File: config.mk
export PLATFORM = asap7
export DESIGN_NAME = enhanced_stopwatch
export DESIGN_NICKNAME = d
export VERILOG_FILES = /design/src/rtl/enhanced_stopwatch.sv
export SDC_FILE = /design/constraint.sdc
export NUM_CORES = 1
export LEC_CHECK = 0
export BUFFER_PORTS_ARGS = -buffer_cell BUFx2_ASAP7_75t_R
export CAP_MARGIN = 20
export CORE_ASPECT_RATIO = 1.2
export CORE_MARGIN = 1
export CORE_UTILIZATION = 50
export CORNER = WC
export DETAILED_ROUTE_END_ITERATION = 10
export GPL_TIMING_DRIVEN = 0
export PLACE_DENSITY_LB_ADDON = 0.08
export REMOVE_ABC_BUFFERS = 1
export SLEW_MARGIN = 0
export SYNTH_ARGS = -nofsm -noshare
export SYNTH_HDL_FRONTEND = slang
export SYNTH_SLANG_ARGS = --single-unit
File: constraint.sdc
# times in ps, capacitances in fF
create_clock -name clk -period 685 [get_ports clk]
set_input_delay 68.5 -clock clk [delete_from_list [all_inputs] [get_ports clk]]
set_output_delay 68.5 -clock clk [all_outputs]
set_load 10 [all_outputs]
File: src/rtl/enhanced_stopwatch.sv
// enhanced_stopwatch: m.ss.d BCD stopwatch with up/down counting and a 0.1 s prescaler.
// Define ENHANCED_STOPWATCH_WRAP_EN to wrap at 9.59.9/0.00.0 instead of saturating.
module enhanced_stopwatch #(
    parameter int DVSR = 9999999
) (
    input  logic       clk,
    input  logic       reset_n,
    input  logic       go,
    input  logic       clr,
    input  logic       up,
    output logic [3:0] d3,
    output logic [3:0] d2,
    output logic [3:0] d1,
    output logic [3:0] d0
);
    localparam logic [26:0] TC = 27'(DVSR);
    logic [26:0] cnt;
    logic        tick;
    logic        at_max;
    logic        at_min;
    logic        hold;
    logic        c0, c1, c2;
    logic        b0, b1, b2;
    logic [3:0]  u3, u2, u1, u0;
    logic [3:0]  w3, w2, w1, w0;
    logic [3:0]  n3, n2, n1, n0;
    assign tick   = go && cnt == TC;
    assign at_max = d3 == 4'd9 && d2 == 4'd5 && d1 == 4'd9 && d0 == 4'd9;
    assign at_min = d3 == 4'd0 && d2 == 4'd0 && d1 == 4'd0 && d0 == 4'd0;
`ifdef ENHANCED_STOPWATCH_WRAP_EN
    assign hold = 1'b0;
`else
    assign hold = up ? at_max : at_min;
`endif
    // Ripple carry/borrow chains; the wrap values fall out naturally at the range ends.
    always_comb begin
        c0 = d0 == 4'd9;
        c1 = c0 && d1 == 4'd9;
        c2 = c1 && d2 == 4'd5;
        u0 = c0 ? 4'd0 : d0 + 4'd1;
        u1 = c0 ? (d1 == 4'd9 ? 4'd0 : d1 + 4'd1) : d1;
        u2 = c1 ? (d2 == 4'd5 ? 4'd0 : d2 + 4'd1) : d2;
        u3 = c2 ? (d3 == 4'd9 ? 4'd0 : d3 + 4'd1) : d3;
        b0 = d0 == 4'd0;
        b1 = b0 && d1 == 4'd0;
        b2 = b1 && d2 == 4'd0;
        w0 = b0 ? 4'd9 : d0 - 4'd1;
        w1 = b0 ? (d1 == 4'd0 ? 4'd9 : d1 - 4'd1) : d1;
        w2 = b1 ? (d2 == 4'd0 ? 4'd5 : d2 - 4'd1) : d2;
        w3 = b2 ? (d3 == 4'd0 ? 4'd9 : d3 - 4'd1) : d3;
        n0 = hold ? d0 : (up ? u0 : w0);
        n1 = hold ? d1 : (up ? u1 : w1);
        n2 = hold ? d2 : (up ? u2 : w2);
        n3 = hold ? d3 : (up ? u3 : w3);
    end
    always_ff @(posedge clk or negedge reset_n) begin
        if (!reset_n) begin
            cnt <= '0;
            {d3, d2, d1, d0} <= '0;
        end else if (clr) begin
            cnt <= '0;
            {d3, d2, d1, d0} <= '0;
        end else if (go) begin
            cnt <= tick ? 27'd0 : cnt + 27'd1;
            if (tick)
                {d3, d2, d1, d0} <= {n3, n2, n1, n0};
        end
    end
endmodule

Yosys cells after proc, flatten, opt, wreduce, memory -nomap -nowiden
Cells that the tools add are included.
{ "word_totals": {"ff_bits": 43, "output_inout_bits": 16, "elab_cells": 85} }
{ "op_classes": {"eq_ne": 9, "mux": 38, "addsub": 9, "reduce_logical": 24} }
{ "ops": {"columns": ["cell", "count"], "rows": [
  ["4-bit two-way mux", 34],
  ["27-bit two-way mux", 3],
  ["27-bit by 1-bit adder with 27-bit output (second input constant)", 1],
  ["27-bit by 24-bit equality test with 1-bit output (second input constant)", 1],
  ["4-bit by 1-bit adder with 4-bit output (second input constant)", 4],
  ["4-bit logical NOT", 4],
  ["4-bit by 1-bit subtractor with 4-bit output (second input constant)", 4],
  ["5-bit AND reduction", 3],
  ["4-bit equality test (second input constant)", 3],
  ["1-bit logical AND", 11],
  ["3-bit by 2-bit != test with 1-bit output (second input constant)", 3],
  ["3-bit nonzero test", 3],
  ["4-bit by 3-bit equality test with 1-bit output (second input constant)", 1],
  ["2-bit nonzero test", 2],
  ["3-bit AND reduction", 1],
  ["2-bit != test (second input constant)", 1],
  ["1-bit two-way mux", 1]
]} }

Logic depth before layout (Yosys ltp)
Gate-level depths: netlist of the first run.
{ "logic_depth": {"ltp_word": 9, "ltp_mapped": 9} }

Worst setup path before layout of the first run
OpenSTA, ideal clock, no wires.
{ "synth_path": {"path_type": "register to register", "from": "reg cnt[3]", "to": "reg cnt[25]", "stages_incl_launch_ff": 8, "setup_slack_ps": 136.9, "t_arrival_ps": 513.7, "path_buffers": 1, "setup_time_ps": 34.3, "path_cell_list": "DFFASRHQNx1 -> OR5x1 -> BUFx3 -> OR5x1 -> OR3x1 -> OR5x1 -> XOR2x2 -> AND2x2"} }
{ "synth_via": {"elab_chain_len": 5} }
{ "synth_rtl": {"columns": ["item", "line", "source"], "rows": [
  ["start: declaration", "17", "logic [26:0] cnt;"],
  ["start signal: assignment", "64", "cnt <= tick ? 27'd0 : cnt + 27'd1;"],
  ["parallel branches: the longest is 2 deep, another holds 27-bit by 1-bit adder with 27-bit output", null, null],
  ["27-bit two-way mux (*)", "64", null],
  ["27-bit two-way mux (*)", "63", "end else if (go) begin"],
  ["27-bit two-way mux (*)", "60", "end else if (clr) begin"]
]} }
Mark *: on every way between the ends. The select of a mux whose other input is x is not followed.
A chain may end at the register's enable or synchronous reset.

Worst setup path after layout of the first run
Same ends and word-level chain as after synthesis.

==> run metrics, run 1 <==
storage element area=16.3 um^2; maximum clock rate=1690 MHz; Avg Vias per Cell=7.06; crit-path max FO=9; Sinks on Clock Net=43; DR vias=3220; GPL Wtd Cong=0.532; Simple-Gate Fraction of Synth Area=0.311; vias in the first global route=2979; routed len/inst=1.82 um; most used cell, CP=OR5x1; Gate Count Post-Synth=330; area of the multi-input gates=25.0 um^2; CTS tree=built; M2 Track Usage GR=0.171; Place WS=67.0 ps; Die X-Extent=10.6 um; Core Util, Final=0.582; Core Rows=37; worst skew pair latency=86 ps; commonest non-fill, non-tap cells in the layout=DFFASRHQNx1 (43), TIEHIx1 (43), BUFx2 (27); Final Slew Violations=0; setup bufs post-CTS=0; crit-path cells=OR5x1 -> OR5x1 -> OR3x1 -> OR5x1 -> XOR2x2 -> AND2x2; endpoints failing setup=0; GR Util M4=0.0223; nature of the critical path endpoint=flop; Non-Filler Instances=456; Residual DRC=0; largest net degree at the start of global routing=44; Post-DP HPWL=587 um; CP Launch Point=cnt[3]; DR pass1 iterations=4; outcome=completed; GR Layer Usage M3=0.176; layout net count=386; Max Cap Viol=0; Die H=12.3 um; Die ar.=130 um^2; Seq/Total Area, Yosys=0.368; largest family of logic cells by synthesized area=simple AND/OR/NAND/NOR gates; HP Class=input port to asynchronous set/reset pin; Fin. Hold Viols=0; Worst Slack Setup Final=91.6 ps; Critical Path Source Type=flop; GR Util All Layers=0.0802; r2r startpoint=cnt[3]; largest delay contributor family on the critical path=simple AND/OR/NAND/NOR gates; slowest stage delay, CP=123 ps; ys async rst share=1.00; Fillers=493; Clock Root Buffer=BUFx2; PwrDens=2570 nW/um^2; PostCTS Resize Cnt=0; Worst-path clk slew=67 ps; Max VDD drop=0.991 mV; Slew Limit Headroom=0.421; Adder-Cell Fraction of Synth Area=0; Ys Warns=1; XOR/XNOR Fraction of Synth Area=0.0869; Post-Route WL=829 um; CP required=746 ps; GR Overflow Total=0; RSZ-0062 raised after global routing=no; Buffers on Ports=20; remaining antenna violation count=0; n_diodes=0; WP buf/inv=0; Compound-Gate Fraction of Synth Area=0.168; Final period util=0.866; Yosys cell types=30; Post-Place Cells=444; Initial DRC Count=116; Period minus WS final=593 ps; Main synth FF type=DFFASRHQNx1; cts bufs inserted=5; Fin Setup TNS=0 ps; cell area after synthesis=44.3 um^2; Crit Path Category=flop to flop; Core ar.=85.2 um^2; H-Tree Depth=2; Area Overhead vs Synth=12.0%; share of layout cells above drive strength 1=0.298; Crit path arrival time=654 ps; Synth Area per Inst=0.134 um^2; clock tree buffer depth=2; standby leakage power=528 nW; Clock Skew=9.73 ps; Slew @ Worst Pin=185 ps; Yosys reg bits=43; most used routing layer=M3; first-pass GRT wire length=1370 um; starting density of the core=0.520; Top Ports=21; slowest stage cell, crit path=DFFASRHQNx1
## cells in the mapped netlist, types with 11 or more instances
cell type / instances / area [um^2]
AO21x1: 20 / 1.75
OR3x1: 22 / 1.92
DFFASRHQNx1: 43 / 16.3
BUFx2: 19 / 1.39
OAI21x1: 13 / 1.52
OA211x2: 11 / 1.28
NAND2x1: 14 / 1.22
OR2x2: 12 / 1.05
NOR2x1: 11 / 0.962
AND2x2: 24 / 2.10
AND4x1: 12 / 1.22
INVx1: 24 / 1.05
OR4x1: 11 / 1.12
AND3x1: 19 / 1.66
OR5x1: 12 / 1.40
XOR2x2: 19 / 3.05
## sequential cells by signal (all words and copies together), names as in the netlist
signal / cells
cnt: 27
d2: 4
d3: 4
d0: 4
d1: 4
## where the power goes
part | switching (W) | internal, W | leakage (nW) | total (W)
Combinational | 0.0000303 | 0.0000195 | 437 | 0.0000503
Clock | 0.0000204 | 0.0000112 | 11.2 | 0.0000316
Sequential | 0.00000683 | 0.0000385 | 80.5 | 0.0000454
Total | 0.0000576 | 0.0000692 | 528 | 0.000127
## worst paths after layout
path                           end  slack [ps]  cells after the start
min reg2reg                 cnt[1]         106                      2
min                        cnt[22]          18                      3
max reg2reg                cnt[25]          92                      6
max in group asynchronous    d3[3]         591                      4
max                        cnt[25]          92                      6
min in group clk           cnt[20]          31                      3
## metal layers
metal  vias up  wire [um]
M2        1819        309
M3         151        444
M1        1229          -
M5           0         18
M7           -          0
M4          21         56
M6           0          0
## what timing repair did
| action | CTS | global route |
|---|---|---|
| hold buffers | 0 | 2 |
| endpoints found under the hold margin | 0 | 11 |
| endpoints found under the setup margin | 0 | 0 |
## area by class of cell
cell class              count  share of cell area
clock inverters             2             0.00382
clock buffers               6              0.0109
tie cells                  43              0.0379
multi-input cells         237               0.505
inverters                  26              0.0238
flip-flops and latches     43               0.329
repair buffers             25              0.0464
well taps                  74              0.0435
## tightest hold or removal path: cells and delay by family
family / cells / cell delay [ps]
buf+inv: 3 / 85
## logic make-up (layout without fill, tap and decap cells)
logic type             count (synthesis)  after routing
AND/OR/NAND/NOR                      145            145
AO/OA/AOI/OAI                         68             68
buffers and inverters                 49             59
flip-flops                            43             43
XOR/XNOR                              24             24
other                                  1             43
## per-stage QoR
step | cell area (um^2) | power [W] | hold slack [ps]
2_1_floorplan | 44.4 | 0.0000866 | 40.3
3_3_place_gp | 48.0 | 0.0000953 | 107
3_5_place_dp | 48.3 | 0.0000961 | 108
4_1_cts | 49.0 | 0.000127 | 26.7
5_1_grt | 49.6 | 0.000133 | 8.18
6_report | 49.6 | 0.000127 | 18.3
(Power assumes the default switching activity.)
==> inputs of run 2 (changes only) <==
==> constraint.sdc (replaced) <==
# times in ps, capacitances in fF
create_clock -name clk -period 603 [get_ports clk]
set_input_delay 60.3 -clock clk [delete_from_list [all_inputs] [get_ports clk]]
set_output_delay 60.3 -clock clk [all_outputs]
set_load 10 [all_outputs]
==> run metrics, run 2 (synthesis results as in run 1) <==
Avg Vias per Cell=7.06 (unchanged); Area Overhead vs Synth=12.0% (about the same); Core Rows=37 (unchanged); Top reg by flops=cnt; DR pass1 iterations=4 (unchanged); cell area after layout=49.6 um^2 (about the same); CP required=664 ps (-82 ps); Die X-Extent=10.6 um (unchanged); vias in the first global route=2979 (unchanged); storage element area=16.3 um^2 (unchanged); Fin. Hold Viols=0 (unchanged); outcome=completed; Max VDD drop=1.13 mV (+14%); Period minus WS final=588 ps (-4.98 ps); nature of the critical path endpoint=flop; cts bufs inserted=5 (unchanged); CTS tree=built; n_diodes=0 (unchanged); Core ar.=85.2 um^2 (unchanged); Critical Path Source Type=flop; share of layout cells above drive strength 1=0.301 (+0.00262); Crit Path Category=flop to flop; commonest non-fill, non-tap cells in the layout=DFFASRHQNx1 (43), TIEHIx1 (43), BUFx2 (27); Clock Skew=9.73 ps (unchanged); Max Cap Viol=0 (unchanged); internal power=0.0000786 W (+14%); layout net count=386 (unchanged); Clock Root Buffer=BUFx2; starting density of the core=0.520 (unchanged); HP Class=input port to asynchronous set/reset pin; GR Overflow Total=0 (unchanged); Final Slew Violations=0 (unchanged); Worst-path clk slew=67 ps (about the same); NetSw=0.0000654 W (+14%); Die H=12.3 um (unchanged); Core Util, Final=0.582 (about the same); max reg flops=27 (unchanged); Fin Setup TNS=0 ps (unchanged); Reg power frac=0.357 (about the same); Sinks on Clock Net=43 (unchanged); Post-DP HPWL=587 um (unchanged); H-Tree Depth=2 (unchanged); Slew Limit Headroom=0.421 (unchanged); routed len/inst=1.82 um (unchanged); Initial DRC Count=116 (unchanged); endpoints failing setup=0 (unchanged); largest net degree at the start of global routing=44 (unchanged); GR Util All Layers=0.0802 (unchanged); Residual DRC=0 (unchanged); first-pass GRT wire length=1370 um (unchanged); Top Ports=21 (unchanged); Pwr Total=0.000145 W (+14%); Final period util=0.976 (+0.110); crit-path max FO=9 (unchanged); Crit path arrival time=649 ps (-5 ps); Switching Share=0.453 (about the same); setup bufs post-CTS=0 (unchanged); PwrDens=2910 nW/um^2 (+14%); maximum clock rate=1700 MHz (+0.85%); Non-Filler Instances=456 (unchanged); Post-Route WL=829 um (unchanged); Clk pwr share=0.249 (about the same); Fillers=493 (unchanged); remaining antenna violation count=0 (unchanged); area of the multi-input gates=25.1 um^2 (about the same); RSZ-0062 raised after global routing=no; Slew @ Worst Pin=185 ps (unchanged); standby leakage power=529 nW (about the same); Post-Place Cells=444 (unchanged); combinational power share=0.395 (about the same); Post-DP Area=48.3 um^2 (unchanged); clock tree buffer depth=2 (unchanged); worst skew pair latency=86 ps (about the same); GPL Wtd Cong=0.532 (unchanged); Die ar.=130 um^2 (unchanged); Buffers on Ports=20 (unchanged); DR vias=3220 (unchanged)
run 2: cell types whose count changed in the layout (fill, tap and decap cells not counted):
cell,previous run,this run
OR5x1,12,11
OR5x2,0,1
run 2: what timing repair did:
item / 4_1_cts / 5_1_grt
gates resized for setup: 0 / 1
endpoints found under the hold margin: 0 / 11
hold buffers: 0 / 2
setup endpoints to repair: 0 / 1
run 2: final cells by class:
| cell class | instances | area share |
|---|---|---|
| Multi-Input combinational cell | 237 | 0.505 |
| Sequential cell | 43 | 0.329 |
| Timing Repair Buffer | 25 | 0.0464 |
| Tap cell | 74 | 0.0435 |
| Tie cell | 43 | 0.0379 |
| Inverter | 26 | 0.0238 |
| Clock buffer | 6 | 0.0109 |
| Clock inverter | 2 | 0.00382 |
run 2: final timing paths:
path / startpoint / to / slack, ps / cells past startpoint
max: cnt[3] / cnt[25] / 15 / 6
min: reset_n / cnt[22] / 10 / 3
max reg2reg: cnt[3] / cnt[25] / 15 / 6
min reg2reg: cnt[1] / cnt[1] / 106 / 2
max in group asynchronous: reset_n / d3[3] / 517 / 4
min in group clk: go / cnt[20] / 23 / 3
run 2: power groups by stage:
| stage | clock, W | combinational [W] | sequential (W) |
|---|---|---|---|
| global placement | 0 | 0.0000553 | 0.0000529 |
| CTS | 0.0000364 | 0.0000563 | 0.0000516 |
| detailed placement | 0 | 0.0000562 | 0.0000529 |
| floorplan | 0 | 0.0000468 | 0.0000515 |
| finish | 0.0000359 | 0.0000571 | 0.0000515 |
| global route | 0.0000388 | 0.0000597 | 0.0000523 |
run 2: critical path, cell delays in order, from the launching register on:
cell and delay [ps]:
DFFASRHQNx1 123, OR5x2 118, OR5x1 94, OR3x1 65, OR5x1 80, XOR2x2 53
AND2x2 29
run 2: metal layers:
layer / up-vias / global-route usage / wire [um]
M2: 1819 / 0.171 / 309
M5: 0 / 0.0196 / 18
M1: 1229 / - / -
M3: 151 / 0.176 / 444
M4: 21 / 0.0223 / 56
M6: 0 / 0 / 0
M7: - / 0 / 0
run 2: through the flow:
stage	hold WS [ps]	setup WS [ps]
final	10.1	14.5
after global routing	-0.0199	3.91
after CTS	18.5	9.84
after detailed placement	108	-6.83
after global placement	107	-1.18
after floorplan	32.1	48.4
==> inputs of run 3 (changes only) <==
--- a/config.mk
+++ b/config.mk
@@ -5,6 +5,7 @@
 export SDC_FILE = /design/constraint.sdc
 export NUM_CORES = 1
 export LEC_CHECK = 0
+export ABC_AREA = 1
 export BUFFER_PORTS_ARGS = -buffer_cell BUFx2_ASAP7_75t_R
 export CAP_MARGIN = 20
 export CORE_ASPECT_RATIO = 1.2
==> run metrics, run 3 <==
Core ar.=102 um^2 (+20%); Die H=13.2 um (+7.0%); Area Overhead vs Synth=13.4%; Top Ports=21 (unchanged); largest cells by area after synthesis=DFFASRHQNx1 (31%), NOR2x1 (9.4%), NAND2x1 (9.3%), OAI21x1 (7.0%), NAND3x1 (5.2%); cell area after synthesis=52.0 um^2 (+17%); first-pass GRT wire length=1570 um (+15%); cell area after layout=58.9 um^2 (+19%); Fin. Hold Viols=0 (unchanged); outcome=completed; GR Util All Layers=0.0814 (+0.00122); Initial DRC Count=68 (-41%); H-Tree Depth=2 (unchanged); ys async rst share=1.00 (unchanged); remaining antenna violation count=0 (unchanged); M3 WL=540 um (+22%); DR pass1 iterations=4 (unchanged); crit-path max FO=8 (-1); Seq/Total Area, Yosys=0.314 (-0.0543); GPL Wtd Cong=0.554 (+4.1%); standby leakage power=555 nW (+4.9%); max reg flops=27 (unchanged); n_diodes=0 (unchanged); share of layout cells above drive strength 1=0.199 (-0.102); Main synth FF type=DFFASRHQNx1; cts bufs inserted=5 (unchanged); PostCTS Resize Cnt=0 (unchanged); Buffers on Ports=20 (unchanged); Non-Filler Instances=560 (+23%); Post-Place Cells=544 (+23%); Avg Vias per Cell=6.29 (-11%); Post-DP Area=57.0 um^2 (+18%); DRT M2 WL=331 um (+7.1%); Max Cap Viol=0 (unchanged); GR Overflow Total=0 (unchanged); commonest non-fill, non-tap cells in the layout=NOR2x1 (56), NAND2x1 (55), INVx1 (53); Clock Root Buffer=BUFx4; Pwr Total=0.000246 W (+70%); Slew Limit Headroom=0.0675 (-0.353); routed len/inst=1.69 um (-7.3%); HP Class=input port to asynchronous set/reset pin; worst skew pair latency=84 ps (-2 ps); Crit Path Category=flop to flop; Gate Count Post-Synth=408 (+24%); Final Slew Violations=0 (unchanged); Synth Area per Inst=0.127 um^2 (-5.1%); Crit path arrival time=602 ps (-47 ps); starting density of the core=0.508 (-0.0113); r2r setup slk=57 ps (+43 ps); Yosys top cell by area=DFFASRHQNx1; hold slack final=14.7 ps (+4.55 ps); Die ar.=149 um^2 (+14%); Worst-path clk slew=38 ps (-29 ps); layout net count=482 (+25%); Yosys reg bits=43 (unchanged); Top reg by flops=cnt; vias in the first global route=3445 (+16%); Critical Path Source Type=flop; Period minus WS final=546 ps (-42.5 ps); clock tree buffer depth=2 (unchanged); Post-DP HPWL=715 um (+22%); endpoints failing setup=0 (unchanged); Final period util=0.905 (-0.0706); Core Rows=41 (+11%); Yosys top cell area share=0.314 (-0.0543); Post-Route WL=944 um (+14%); PwrDens=4170 nW/um^2 (+43%); RSZ-0062 raised after global routing=no; maximum clock rate=1830 MHz (+7.8%); Fin Setup TNS=0 ps (unchanged); Max VDD drop=1.68 mV (+49%); Die X-Extent=11.3 um (+6.7%); Residual DRC=0 (unchanged); largest net degree at the start of global routing=44 (unchanged); DR vias=3520 (+9.3%); Slew @ Worst Pin=298 ps (+113 ps); count leader, synth=NOR2x1; wire length on M4=50 um (-11%); Post-synth top cells=NOR2x1 (56), NAND2x1 (55), INVx1 (53), DFFASRHQNx1 (43), OAI21x1 (31); Yosys cell types=34 (+13%); Top Layer Used=M5; Clock Skew=5.82 ps (-3.91 ps); Ys Warns=1 (unchanged); most common cell after layout, fill and taps aside=NOR2x1; Sinks on Clock Net=43 (unchanged); CTS tree=built; nature of the critical path endpoint=flop; CP required=659 ps (-4 ps)
## run 3: cell count changes in the layout (fill, tap and decap cells not counted), sizes merged, moves of 14 or more
cell / delta
INV: +32
NAND2: +53
NAND3: +17
NOR2: +47
OAI21: +18
OR3: -14
## run 3: timing repair
item,4_1_cts,5_1_grt
setup buffers,0,3
setup endpoints to repair,0,4
hold endpoints to repair,0,11
hold buffers,0,3
## run 3: critical path, stage by stage, from the launching register on
cell and delay (ps):
DFFASRHQNx1 121, INVx2 34, NAND2x1 24, NOR2x1 21, NAND2x1 25, NOR2x1 22
AOI21x1 43, INVx3 39, OAI21x1 45, BUFx6f 58, BUFx6f 36, OAI21x1 21
NAND2x2 22
## run 3: worst paths after layout
path | cells after the start | startpoint | to
worst min register to register | 1 | cnt[23] | cnt[23]
min in group clk | 3 | go | cnt[15]
worst max-delay path | 12 | cnt[15] | d2[3]
max in group asynchronous | 4 | reset_n | d1[2]
worst min-delay path | 3 | reset_n | d1[0]
worst max register to register | 12 | cnt[15] | d2[3]
## run 3: per-layer routing
metal  track usage  vias up
M7               0        -
M6               0        0
M5          0.0226        0
M4          0.0177       23
M3           0.191      119
M2           0.159     1972
M1               -     1406
## run 3: area by class of cell
class / count / area [um^2]
Tap cell: 82 / 2.39
Sequential cell: 43 / 16.3
Fill cell: 576 / 43.3
Tie cell: 43 / 1.88
Timing Repair Buffer: 33 / 3.00
Clock buffer: 8 / 1.12
Inverter: 60 / 2.74
Multi-Input combinational cell: 291 / 31.5
## run 3: power by group
group | internal, W | leakage, nW | total, W | switching (W)
Clock | 0.0000280 | 21.0 | 0.0000502 | 0.0000222
Sequential | 0.0000522 | 81.6 | 0.0000624 | 0.0000102
Combinational | 0.0000455 | 452 | 0.000133 | 0.0000871
## run 3: stage by stage
stage	worst slack [ps]	util
final	57.1	0.576
after global routing	29.9	0.576
after CTS	6.28	0.568
after detailed placement	7.66	0.557
after global placement	-22.6	0.550
after floorplan	65.5	-
## run 3: logic make-up (layout without fill, tap and decap cells)
family / Yosys count / after routing / synth area share
xor gates and xnor gates: 8 / 8 / 0.0247
and+or+nand+nor: 203 / 203 / 0.406
other: 1 / 43 / 0.000842
AOI/OAI and AO/OA: 80 / 80 / 0.175
DFF: 43 / 43 / 0.314
buffers and inverters: 73 / 101 / 0.0800
